[src/rtl/pulse_tx_sched.sv]
// pulse_tx_sched
//   Schedules words from two requesters onto one single-wire pulse line.
//   Round-robin arbitration picks a requester in IDLE. The granted word is
//   then framed as: start bit (0), DATA_W data bits LSB first, stop bit (1),
//   and GAP_BITS idle-high bit times. Each bit lasts BIT_CYCLES clocks.
//
// Handshake: a word transfers on the rising edge where reqN_valid && reqN_ready.
//   ready is combinational and may depend on valid. valid must not depend on ready.
//   At most one ready is high, and only in IDLE while rst is low.
//
// Ports:
//   clk, rst                 clock, asynchronous active-high reset
//   req0_valid/data/ready    requester 0 handshake
//   req1_valid/data/ready    requester 1 handshake
//   pulse_out                registered serial line, idle high
//   busy                     registered, high while state != IDLE
//   grant_id                 registered, owner of current/last frame
//   state_dbg                current FSM state encoding, for checkers
module pulse_tx_sched #(
    parameter int DATA_W     = 8,
    parameter int BIT_CYCLES = 4,
    parameter int GAP_BITS   = 1
) (
    input  logic              clk,
    input  logic              rst,
    input  logic              req0_valid,
    input  logic [DATA_W-1:0] req0_data,
    output logic              req0_ready,
    input  logic              req1_valid,
    input  logic [DATA_W-1:0] req1_data,
    output logic              req1_ready,
    output logic              pulse_out,
    output logic              busy,
    output logic              grant_id,
    output logic [2:0]        state_dbg
);

    typedef enum logic [2:0] {
        S_IDLE  = 3'd0,
        S_START = 3'd1,
        S_DATA  = 3'd2,
        S_STOP  = 3'd3,
        S_GAP   = 3'd4
    } state_t;

    // Counter widths are floored at 1 bit so degenerate parameters still elaborate.
    localparam int CW = (BIT_CYCLES > 1) ? $clog2(BIT_CYCLES) : 1;
    localparam int BW = (DATA_W > 1) ? $clog2(DATA_W) : 1;
    localparam int GW = (GAP_BITS > 1) ? $clog2(GAP_BITS) : 1;
    localparam logic [CW-1:0] CYC_LAST = CW'(BIT_CYCLES - 1);
    localparam logic [BW-1:0] BIT_LAST = BW'(DATA_W - 1);
    localparam logic [GW-1:0] GAP_LAST = GW'((GAP_BITS > 0) ? GAP_BITS - 1 : 0);

    state_t            state, state_nx;
    logic [CW-1:0]     cyc_cnt;
    logic [BW-1:0]     bit_cnt;
    logic [GW-1:0]     gap_cnt;
    logic [DATA_W-1:0] shreg, shreg_nx;
    logic              last_grant;
    logic              sel;
    logic              accept;
    logic              bit_end;
    logic              pulse_nx;

    assign bit_end   = (cyc_cnt == CYC_LAST);
    assign state_dbg = state;

    // On a tie, the requester that did not win last time gets the grant.
    assign sel    = (req0_valid && req1_valid) ? ~last_grant : req1_valid;
    assign accept = (req0_valid && req0_ready) || (req1_valid && req1_ready);

    // State register
    always_ff @(posedge clk or posedge rst) begin
        if (rst) state <= S_IDLE;
        else     state <= state_nx;
    end

    // Next-state logic
    always_comb begin
        state_nx = state;
        case (state)
            S_IDLE:  if (accept) state_nx = S_START;
            S_START: if (bit_end) state_nx = S_DATA;
            S_DATA:  if (bit_end && bit_cnt == BIT_LAST) state_nx = S_STOP;
            S_STOP:  if (bit_end) state_nx = (GAP_BITS > 0) ? S_GAP : S_IDLE;
            S_GAP:   if (bit_end && gap_cnt == GAP_LAST) state_nx = S_IDLE;
            default: state_nx = S_IDLE;
        endcase
    end

    // Output logic: handshake readies. rst gates them so they drop immediately.
    always_comb begin
        req0_ready = 1'b0;
        req1_ready = 1'b0;
        if (!rst && state == S_IDLE) begin
            req0_ready = req0_valid && !sel;
            req1_ready = req1_valid && sel;
        end
    end

    // The line is registered from next-cycle values. This puts the start bit
    // on the wire in the first cycle after the accepting edge.
    always_comb begin
        shreg_nx = shreg;
        if (accept)
            shreg_nx = sel ? req1_data : req0_data;
        else if (state == S_DATA && bit_end)
            shreg_nx = shreg >> 1;
        case (state_nx)
            S_START: pulse_nx = 1'b0;
            S_DATA:  pulse_nx = shreg_nx[0];
            default: pulse_nx = 1'b1;
        endcase
    end

    // Datapath and registered outputs
    always_ff @(posedge clk or posedge rst) begin
        if (rst) begin
            cyc_cnt    <= '0;
            bit_cnt    <= '0;
            gap_cnt    <= '0;
            shreg      <= '0;
            last_grant <= 1'b1;
            grant_id   <= 1'b0;
            pulse_out  <= 1'b1;
            busy       <= 1'b0;
        end else begin
            shreg     <= shreg_nx;
            pulse_out <= pulse_nx;
            busy      <= (state_nx != S_IDLE);

            if (state == S_IDLE || bit_end) cyc_cnt <= '0;
            else                            cyc_cnt <= cyc_cnt + 1'b1;

            if (state == S_DATA && bit_end)
                bit_cnt <= (bit_cnt == BIT_LAST) ? '0 : bit_cnt + 1'b1;

            if (state == S_GAP && bit_end)
                gap_cnt <= (gap_cnt == GAP_LAST) ? '0 : gap_cnt + 1'b1;

            if (accept) begin
                grant_id   <= sel;
                last_grant <= sel;
            end
        end
    end

endmodule

[config.mk]
export PLATFORM = asap7
export DESIGN_NAME = pulse_tx_sched
export DESIGN_NICKNAME = d
export VERILOG_FILES = /design/src/rtl/pulse_tx_sched.sv
export SDC_FILE = /design/constraint.sdc
export NUM_CORES = 1
export LEC_CHECK = 0
export BUFFER_PORTS_ARGS = -buffer_cell BUFx2_ASAP7_75t_R
export CAP_MARGIN = 20
export CORE_MARGIN = 1.2
export CORE_UTILIZATION = 45
export CORNER = BC
export CTS_CLUSTER_DIAMETER = 25
export DETAILED_ROUTE_END_ITERATION = 10
export PLACE_DENSITY = 0.68
export SETUP_SLACK_MARGIN = 40.0
export SYNTH_ARGS = -nofsm -noshare
export SYNTH_HDL_FRONTEND = slang
export SYNTH_SLANG_ARGS = --single-unit
[constraint.sdc]
# times in ps, capacitances in fF
create_clock -name clk -period 365 [get_ports clk]
set_clock_uncertainty 15 [all_clocks]
set_input_delay 36.5 -clock clk [delete_from_list [all_inputs] [get_ports clk]]
set_output_delay 36.5 -clock clk [all_outputs]
set_load 1 [all_outputs]
; ---- Yosys cells after proc, flatten, opt, wreduce, memory -nomap -nowiden
; Index checks and enable logic that the tools add are counted.
[op_classes]
reduce_logical = 17
muxes = 16
n_bitwise = 2
addsub = 3
eq_ne = 8
[ops]
columns = op, n
row1 = 8-bit 2-to-1 mux, 3
row2 = 3-bit 2-to-1 mux, 6
row3 = 3-bit case mux with 5 select lines, 1
row4 = 1-bit logical AND, 10
row5 = "3-bit by 2-bit equality test with 1-bit output, second input constant", 3
row6 = "3-bit by 1-bit equality test with 1-bit output, second input constant", 2
row7 = "3-bit equality test, second input constant", 2
row8 = 1-bit 2-to-1 mux, 4
row9 = "3-bit by 1-bit adder with 3-bit output, second input constant", 1
row10 = 3-bit zero test, 1
row11 = 3-bit nonzero test, 1
row12 = "2-bit by 1-bit adder with 2-bit output, second input constant", 1
row13 = "2-bit equality test, second input constant", 1
row14 = 1-bit zero test, 2
row15 = 1-bit logical OR, 2
row16 = 2-bit 2-to-1 mux, 1
row17 = 1-bit inverter, 2
row18 = 1-bit case mux with 2 select lines, 1
row19 = 2-bit nonzero test, 1
row20 = "1-bit adder, second input constant", 1
[word_totals]
ff_bits = 21
in_bits = 20
elab_cells = 56

; ---- Longest topological paths before layout
; Gate-level depths: netlist of the first run.
[logic_depth]
ltp_word = 11
mapped_depth = 6
ltp_nobuf = 5

; ---- Worst setup path after synthesis of the first run
; Ideal clock, no wire load.
[synth_timing]
kind = register to register
start = register state[1], in the netlist state_dbg[1]
end = register pulse_out
stages_incl_launch_ff = 6
path_buffers = 0
path_slack_ps = 172.1
arrival_time_ps = 163.2
t_required_ps = 335.4
setup_time_ps = 14.6
path_cell_list = DFFASRHQNx1 NAND3x2 NOR3x1 AOI21x1 AO22x2 OA21x2
[synth_via]
word_cells_on_any_way = 23
cone_classes = 6 x eq/ne / 11 x mux / 6 x reduce/logical
[synth_rtl]
columns = item, line_no
row1 = start: declaration, 54  ; state_t state, state_nx;
row2 = start signal: assignment, 75  ; else state <= state_nx;
row3 = 3-bit zero test, 95  ; if (!rst && state == S_IDLE) begin
row4 = 1-bit logical AND, 95
row5 = 1-bit 2-to-1 mux, 95
row6 = 1-bit logical AND, 70  ; assign accept = (req0_valid && req0_ready) || (req1_valid && req1_ready);
row7 = 1-bit logical OR, 70
row8 = 8-bit 2-to-1 mux *, 105  ; if (accept)
row9 = via shreg_nx[0], 58  ; logic [DATA_W-1:0] shreg, shreg_nx;
row10 = 1-bit case mux with 2 select lines *, 109  ; case (state_nx)
row11 = via pulse_nx, 63  ; logic pulse_nx;
row12 = end signal: assignment, 129  ; pulse_out <= pulse_nx;
row13 = end: declaration, 32  ; output logic pulse_out,
; Mark *: on every way through the listed nets, which the timed path passes. The rest lies on a longest branch. The select of a mux whose other input is x is not followed.
; A chain may end at the register's enable or synchronous reset.

; ---- Worst setup path after layout of the first run
[layout_timing]
start = register state[2], in the netlist state_dbg[2]
end = output port req1_ready
[layout_via]
elab_chain_cells = 3
[layout_lines]
columns = item, line_no
row1 = 3-bit zero test, 95
row2 = 1-bit logical AND, 95
row3 = 1-bit 2-to-1 mux, 95
row4 = end: declaration, 31  ; output logic req1_ready,
; No other way between the ends.

==> results of run 1 <==
-- power by group through the flow --
stage	Sequential, µW	Clock, µW	Combinational, µW
after floorplan	90.1	0	58.9
after global placement	90.8	0	71.6
after detailed placement	91.2	0	72.4
after CTS	89.1	40.4	72.8
after global routing	89.9	42.9	76.5
final	89.0	39.7	72.5
-- state kept, by name (all words and copies together) (netlist names) --
signal,flops
last_grant,1
pulse_out,1
busy,1
shreg,8
bit_cnt,3
cyc_cnt,2
grant_id,1
state_dbg,3
-- synth_stat cells, types with 2 or more instances --
cell | instances | area (µm²)
XOR2x2_ASAP7_75t_R | 3 | 0.481
AOI21x1_ASAP7_75t_R | 3 | 0.350
AND3x1_ASAP7_75t_R | 4 | 0.350
NOR2x1_ASAP7_75t_R | 3 | 0.262
AO221x1_ASAP7_75t_R | 6 | 0.875
BUFx2_ASAP7_75t_R | 2 | 0.146
AND4x1_ASAP7_75t_R | 2 | 0.204
OA21x2_ASAP7_75t_R | 2 | 0.204
AO21x1_ASAP7_75t_R | 10 | 0.875
AND2x2_ASAP7_75t_R | 14 | 1.22
NAND2x1_ASAP7_75t_R | 2 | 0.175
INVx1_ASAP7_75t_R | 14 | 0.612
OR2x2_ASAP7_75t_R | 4 | 0.350
DFFASRHQNx1_ASAP7_75t_R | 20 | 7.58
INVx2_ASAP7_75t_R | 3 | 0.175
-- metal layers --
layer / track usage, % / wire (µm)
M2: 10.8 / 101
M7: 0 / 0
M3: 10.9 / 145
M4: 2.08 / 27
M6: 0 / 0
M5: 2.96 / 18
-- worst min-delay path, cell delays in order --
cell                delay, ps
BUFx2_ASAP7_75t_R          10
AO21x1_ASAP7_75t_R         13
AO22x1_ASAP7_75t_R         14
-- final cells by class --
type                            instances  share of cell area, %
Clock buffer                            3                   1.09
Tie cell                               20                   4.35
Clock inverter                          1                  0.363
Sequential cell                        20                   37.7
Multi-Input combinational cell         66                   36.3
Timing Repair Buffer                   27                   9.79
Tap cell                               42                   6.09
Inverter                               18                   4.35
-- metrics by stage --
| stage | hold WS (ps) | total power, µW | std cells | area, µm² |
|---|---|---|---|---|
| after floorplan | 23.1 | 149 | 127 | 16.9 |
| final | 10.2 | 201 | 197 | 20.1 |
| after global placement | 24.8 | 162 | 193 | 19.8 |
| after detailed placement | 25.7 | 164 | 193 | 19.8 |
| after CTS | 10.2 | 202 | 197 | 20.1 |
| after global routing | 9.15 | 209 | 197 | 20.1 |
-- worst paths after layout --
path	start	to	slack, ps	cells past startpoint
worst max-delay path	state_dbg[2]	req1_ready	127	5
worst min-delay path	req1_data[7]	shreg[7]	10	3
worst max register to register	state_dbg[2]	shreg[5]	155	5
worst min register to register	grant_id	grant_id	26	1
max in group asynchronous	rst	pulse_out	265	2
min in group asynchronous	rst	shreg[6]	19	2
-- cell families after synthesis --
| family | Yosys count | share of synthesized area, % |
|---|---|---|
| XOR/XNOR | 4 | 3.99 |
| flip-flops | 20 | 47.1 |
| buffers and inverters | 21 | 7.25 |
| AND/OR/NAND/NOR | 35 | 21.6 |
| other | 1 | 0.272 |
| AO/OA/AOI/OAI | 27 | 19.8 |
==> results.md, run 1 <==
| Quantity | Value | Unit |
|---|---|---|
| Largest stage delay, worst path | 64 | ps |
| Final net count | 176 | - |
| Multi-input gate area in the final layout | 7.29 | µm² |
| Global router's overall resource usage | 5.41 | % |
| Post-cts hold buffer count | 0 | - |
| Logic gate share of total power | 36.0 | % |
| Fill count | 193 | - |
| Remaining antenna violation count after routing | 0 | - |
| Wire length after detailed routing | 292 | µm |
| Most common library cell in the layout ignoring fill and taps | BUFx2_ASAP7_75t_R | - |
| Number of buffers on the longest clock path | 2 | - |
| Static leakage | 0.00931 | µW |
| Clock buffers created by TritonCTS | 3 | - |
| Post-route setup slack | 127 | ps |
| Routability cong. | 0.467 | - |
| 1st-pass router iterations | 2 | - |
| Detailed Route Iter0 Violations | 18 | - |
| Initial Util | 48.2 | % |
| Share of post-route cells with drive strength above 1 | 42.6 | % |
| Vias post-DR | 1155 | - |
| DPL Wire Length | 234 | µm |
| Final-report hold violation count | 0 | - |
| Number of inserted diodes | 0 | - |
| DIE WIDTH | 8.38 | µm |
| NetSw | 69.2 | µW |
| Shortest clock period the worst path allows after layout | 238 | ps |
| Core box area | 33.4 | µm² |
| Instance count of the mapped netlist | 108 | - |
| Later-pin clock latency in the skew report | 35 | ps |
| Slowest cell on the critical path | DFFASRHQNx1_ASAP7_75t_R | - |
| Number of warnings issued by yosys | 1 | - |
| Post-synthesis async set-or-reset flop share | 100 | % |
| Synth unique cells | 31 | - |
| CTS tree | built | - |
| Max Clk Rate | 4200 | MHz |
| Synthesis-to-layout area growth | 25.0 | % |
| Setup TNS | 0 | ps |
| Register cell area after layout | 7.58 | µm² |
| Number of maximum-capacitance constraint violations | 0 | - |
| Setup WS pre-CTS | 159 | ps |
| Count of final max-slew check failures | 0 | - |
| First-pass GRT wire length | 475 | µm |
| Class of the tightest hold or removal check | in2reg | - |
| Clock slew seen by the registers of the worst setup and hold paths | 27 | ps |
| Pin count of the biggest net entering global routing | 21 | - |
| Tcrit/Tclk final | 65.2 | % |
| Number of placement rows | 21 | - |
| Run status | completed | - |
| Final setup fails | 0 | - |
| Seq pwr share | 44.2 | % |
| Syn Area/Cell | 0.149 | µm² |
| Height of the chip | 8.38 | µm |
| FF+latch count, synth | 20 | - |
| Cells along the critical path | NAND3x2 -> NOR2x1 -> NAND2x1 -> INVx1 -> BUFx2 | - |
| Root buffer cell | BUFx2_ASAP7_75t_R | - |
| Classification of the worst setup path | reg2out | - |
| Count of input and output buffers | 27 | - |
| CP bufs+invs | 2 | - |
| CTS resizes | 0 | - |
| Fraction of power spent switching nets | 34.4 | % |
| Largest fanout on the critical path | 5 | - |
| Arrival @ worst endpoint | 187 | ps |
| Number of clock sinks | 20 | - |
| Avg Vias per Cell | 5.86 | - |
| Part of the Yosys area used for sequential elements | 47.1 | % |
| Vias in the first global route | 1155 | - |
| Routed wire per std cell | 1.48 | µm |
| Req. time, crit path | 314 | ps |
| Actual transition at the worst max-transition pin | 125 | ps |
| Most frequent cells in the layout | 30 x BUFx2_ASAP7_75t_R, 20 x DFFASRHQNx1_ASAP7_75t_R, 20 x TIEHIx1_ASAP7_75t_R | - |
| Die Area | 70.2 | µm² |
| Type of element capturing the critical path | output port | - |
| Family with the most delay on the worst path | simple AND/OR/NAND/NOR gates | - |
| Buffer count from post-CTS setup fixing | 0 | - |
| Nature of the critical path startpoint | flop | - |
| Grt ovf | 0 | - |
| Number of remaining DRC errors | 0 | - |
| Number of top-level pins | 28 | - |
| Clock network fraction of design power | 19.7 | % |
| Predominant post-synthesis flop cell | DFFASRHQNx1_ASAP7_75t_R | - |
| Normalized max-slew margin | 61.0 | % |
| Total power per unit cell area | 10000 | nW/µm² |
| Cell area after technology mapping | 16.1 | µm² |
| Worst IR Drop VDD | 4.41 | mV |
| Internal power summed over all cells | 132 | µW |
| Unrepaired setup endpoints after global routing | no | - |
| Post-Route Utilization | 60.2 | % |
| Max H-tree Level | 1 | - |
(Power assumes the default switching activity.)
==> inputs of run 2 (changes only) <==
==> constraint.sdc (replaced) <==
# times in ps, capacitances in fF
create_clock -name clk -period 230 [get_ports clk]
set_clock_uncertainty 15 [all_clocks]
set_input_delay 23 -clock clk [delete_from_list [all_inputs] [get_ports clk]]
set_output_delay 23 -clock clk [all_outputs]
set_load 1 [all_outputs]
==> run 2 against run 1 <==
  * Setup slack worse by 93 ps
  * Global-route usage is 0.66 points higher
  * Critical path depth is 1 lower
  * Sequential power is 56% higher
  * First-iteration DRC count is 22% higher
  * Via count is 5.1% higher
  * Critical endpoint is now req0_ready
  * Highest routed layer unchanged
==> results.md, run 2 (synthesis gave the netlist of run 1 again) <==
| Quantity | Value | Unit |
|---|---|---|
| Pin count of the biggest net entering global routing | 21 | - |
| CTS tree | built | - |
| Synthesis-to-layout area growth | 39.2 | % |
| Clock slew seen by the registers of the worst setup and hold paths | 27 | ps |
| Arrival @ worst endpoint | 158 | ps |
| Height of the chip | 8.38 | µm |
| Most frequent cells in the layout | 36 x BUFx2_ASAP7_75t_R, 20 x DFFASRHQNx1_ASAP7_75t_R, 20 x TIEHIx1_ASAP7_75t_R | - |
| Top routing layer in use | M5 | - |
| Wl on M2 | 103 | µm |
| Max Clk Rate | 5100 | MHz |
| Tcrit/Tclk final | 85.2 | % |
| Smallest hold slack | 0.792 | ps |
| Number of remaining DRC errors | 0 | - |
| Number of flip-flops in the largest register | 8 | - |
| Number of maximum-capacitance constraint violations | 0 | - |
| Wire length after detailed routing | 313 | µm |
| Count of input and output buffers | 27 | - |
| DR WL M4 | 27 | µm |
| Die Area | 70.2 | µm² |
| Classification of the worst setup path | reg2out | - |
| Global router's overall resource usage | 6.07 | % |
| # placed instances | 193 | - |
| Class of the tightest hold or removal check | in2reg | - |
| Avg Vias per Cell | 5.54 | - |
| Setup TNS | 0 | ps |
| Share of post-route cells with drive strength above 1 | 52.0 | % |
| Vias in the first global route | 1261 | - |
| Most common library cell in the layout ignoring fill and taps | BUFx2_ASAP7_75t_R | - |
| Root buffer cell | BUFx2_ASAP7_75t_R | - |
| First-pass GRT wire length | 535 | µm |
| Slowest cell on the critical path | DFFASRHQNx1_ASAP7_75t_R | - |
| Total length of routed M3 wires | 160 | µm |
| DPL Wire Length | 239 | µm |
| Final net count | 198 | - |
| Static leakage | 0.0115 | µW |
| Total power per unit cell area | 15200 | nW/µm² |
| Number of placement rows | 21 | - |
| Clock buffers created by TritonCTS | 3 | - |
| Final-report hold violation count | 0 | - |
| Vias post-DR | 1214 | - |
| Worst IR Drop VDD | 9.36 | mV |
| Req. time, crit path | 192 | ps |
| Shortest clock period the worst path allows after layout | 196 | ps |
| Initial Util | 48.2 | % |
| Count of final max-slew check failures | 0 | - |
| Remaining antenna violation count after routing | 0 | - |
| Largest Register | shreg | - |
| Largest stage delay, worst path | 55 | ps |
| Pwr Total | 341 | µW |
| Run status | completed | - |
| Detailed Route Iter0 Violations | 22 | - |
| 1st-pass router iterations | 2 | - |
| Number of top-level pins | 28 | - |
| Nature of the critical path startpoint | flop | - |
| Grt ovf | 0 | - |
| Max H-tree Level | 1 | - |
| Final setup fails | 0 | - |
| Normalized max-slew margin | 60.1 | % |
| DIE WIDTH | 8.38 | µm |
| Number of inserted diodes | 0 | - |
| Routability cong. | 0.491 | - |
| Number of clock sinks | 20 | - |
| Cells along the critical path | NAND3x2 -> NOR2x2 -> AND3x4 -> BUFx6f | - |
| Later-pin clock latency in the skew report | 35 | ps |
| Unrepaired setup endpoints after global routing | yes | - |
| Actual transition at the worst max-transition pin | 128 | ps |
| Type of element capturing the critical path | output port | - |
| Number of buffers on the longest clock path | 2 | - |
| Final Instance Count excl. Fillers | 219 | - |
| Largest fanout on the critical path | 3 | - |
| Core box area | 33.4 | µm² |
| Routed wire per std cell | 1.43 | µm |
## run 2: per-stage QoR
stage | worst slack (ps) | util [%] | instance area [µm²]
after global routing | 28.5 | 67.1 | 22.4
final | 33.9 | 67.1 | 22.4
after CTS | 32.5 | 67.1 | 22.4
after global placement | 28.6 | 59.8 | 19.9
after floorplan | 38.6 | - | 17.0
after detailed placement | 26.2 | 59.8 | 19.9
## run 2: area by class of cell
type | instances | area, µm²
clock buffers | 3 | 0.219
inverters | 18 | 0.875
clock inverters | 1 | 0.0729
flip-flops and latches | 20 | 7.58
fillers | 179 | 11.0
repair buffers | 49 | 3.92
tie cells | 20 | 0.875
multi-input cells | 66 | 7.61
well taps | 42 | 1.22
## run 2: metal layers
layer	vias to the layer above	GRT usage, %
M3	82	12.8
M5	0	3.33
M7	-	0
M1	479	-
M4	23	2.02
M6	0	0
M2	630	11.6
## run 2: path summary, 6_finish.rpt
check | startpoint | endpoint | slack (ps) | cells past startpoint
min | rst | shreg[7] | 0.8 | 3
max reg2reg | state_dbg[2] | pulse_out | 35 | 6
max | state_dbg[2] | req0_ready | 34 | 4
min in group asynchronous | rst | grant_id | 9 | 2
max in group asynchronous | rst | pulse_out | 137 | 2
min reg2reg | grant_id | grant_id | 26 | 1
## run 2: repair_timing
item                                    4_1_cts  5_1_grt
endpoints found under the setup margin       12       11
hold buffers                                  8        0
gates resized for setup                       9        0
setup buffers                                14        0
pin swaps                                     7        4
endpoints found under the hold margin         8        0
## run 2: worst max-delay path, delay by kind of cell, from the launching register on
kind | cells | cell delay (ps)
buffers and inverters | 1 | 12
and+or+nand+nor | 3 | 56
DFF | 1 | 55
## run 2: where the power goes
part | switching, µW | internal [µW] | leakage, µW | total (µW)
registers | 13.1 | 126 | 0.00222 | 139
logic | 60.3 | 79.0 | 0.00911 | 139
clock network | 42.5 | 20.3 | 0.000179 | 62.8
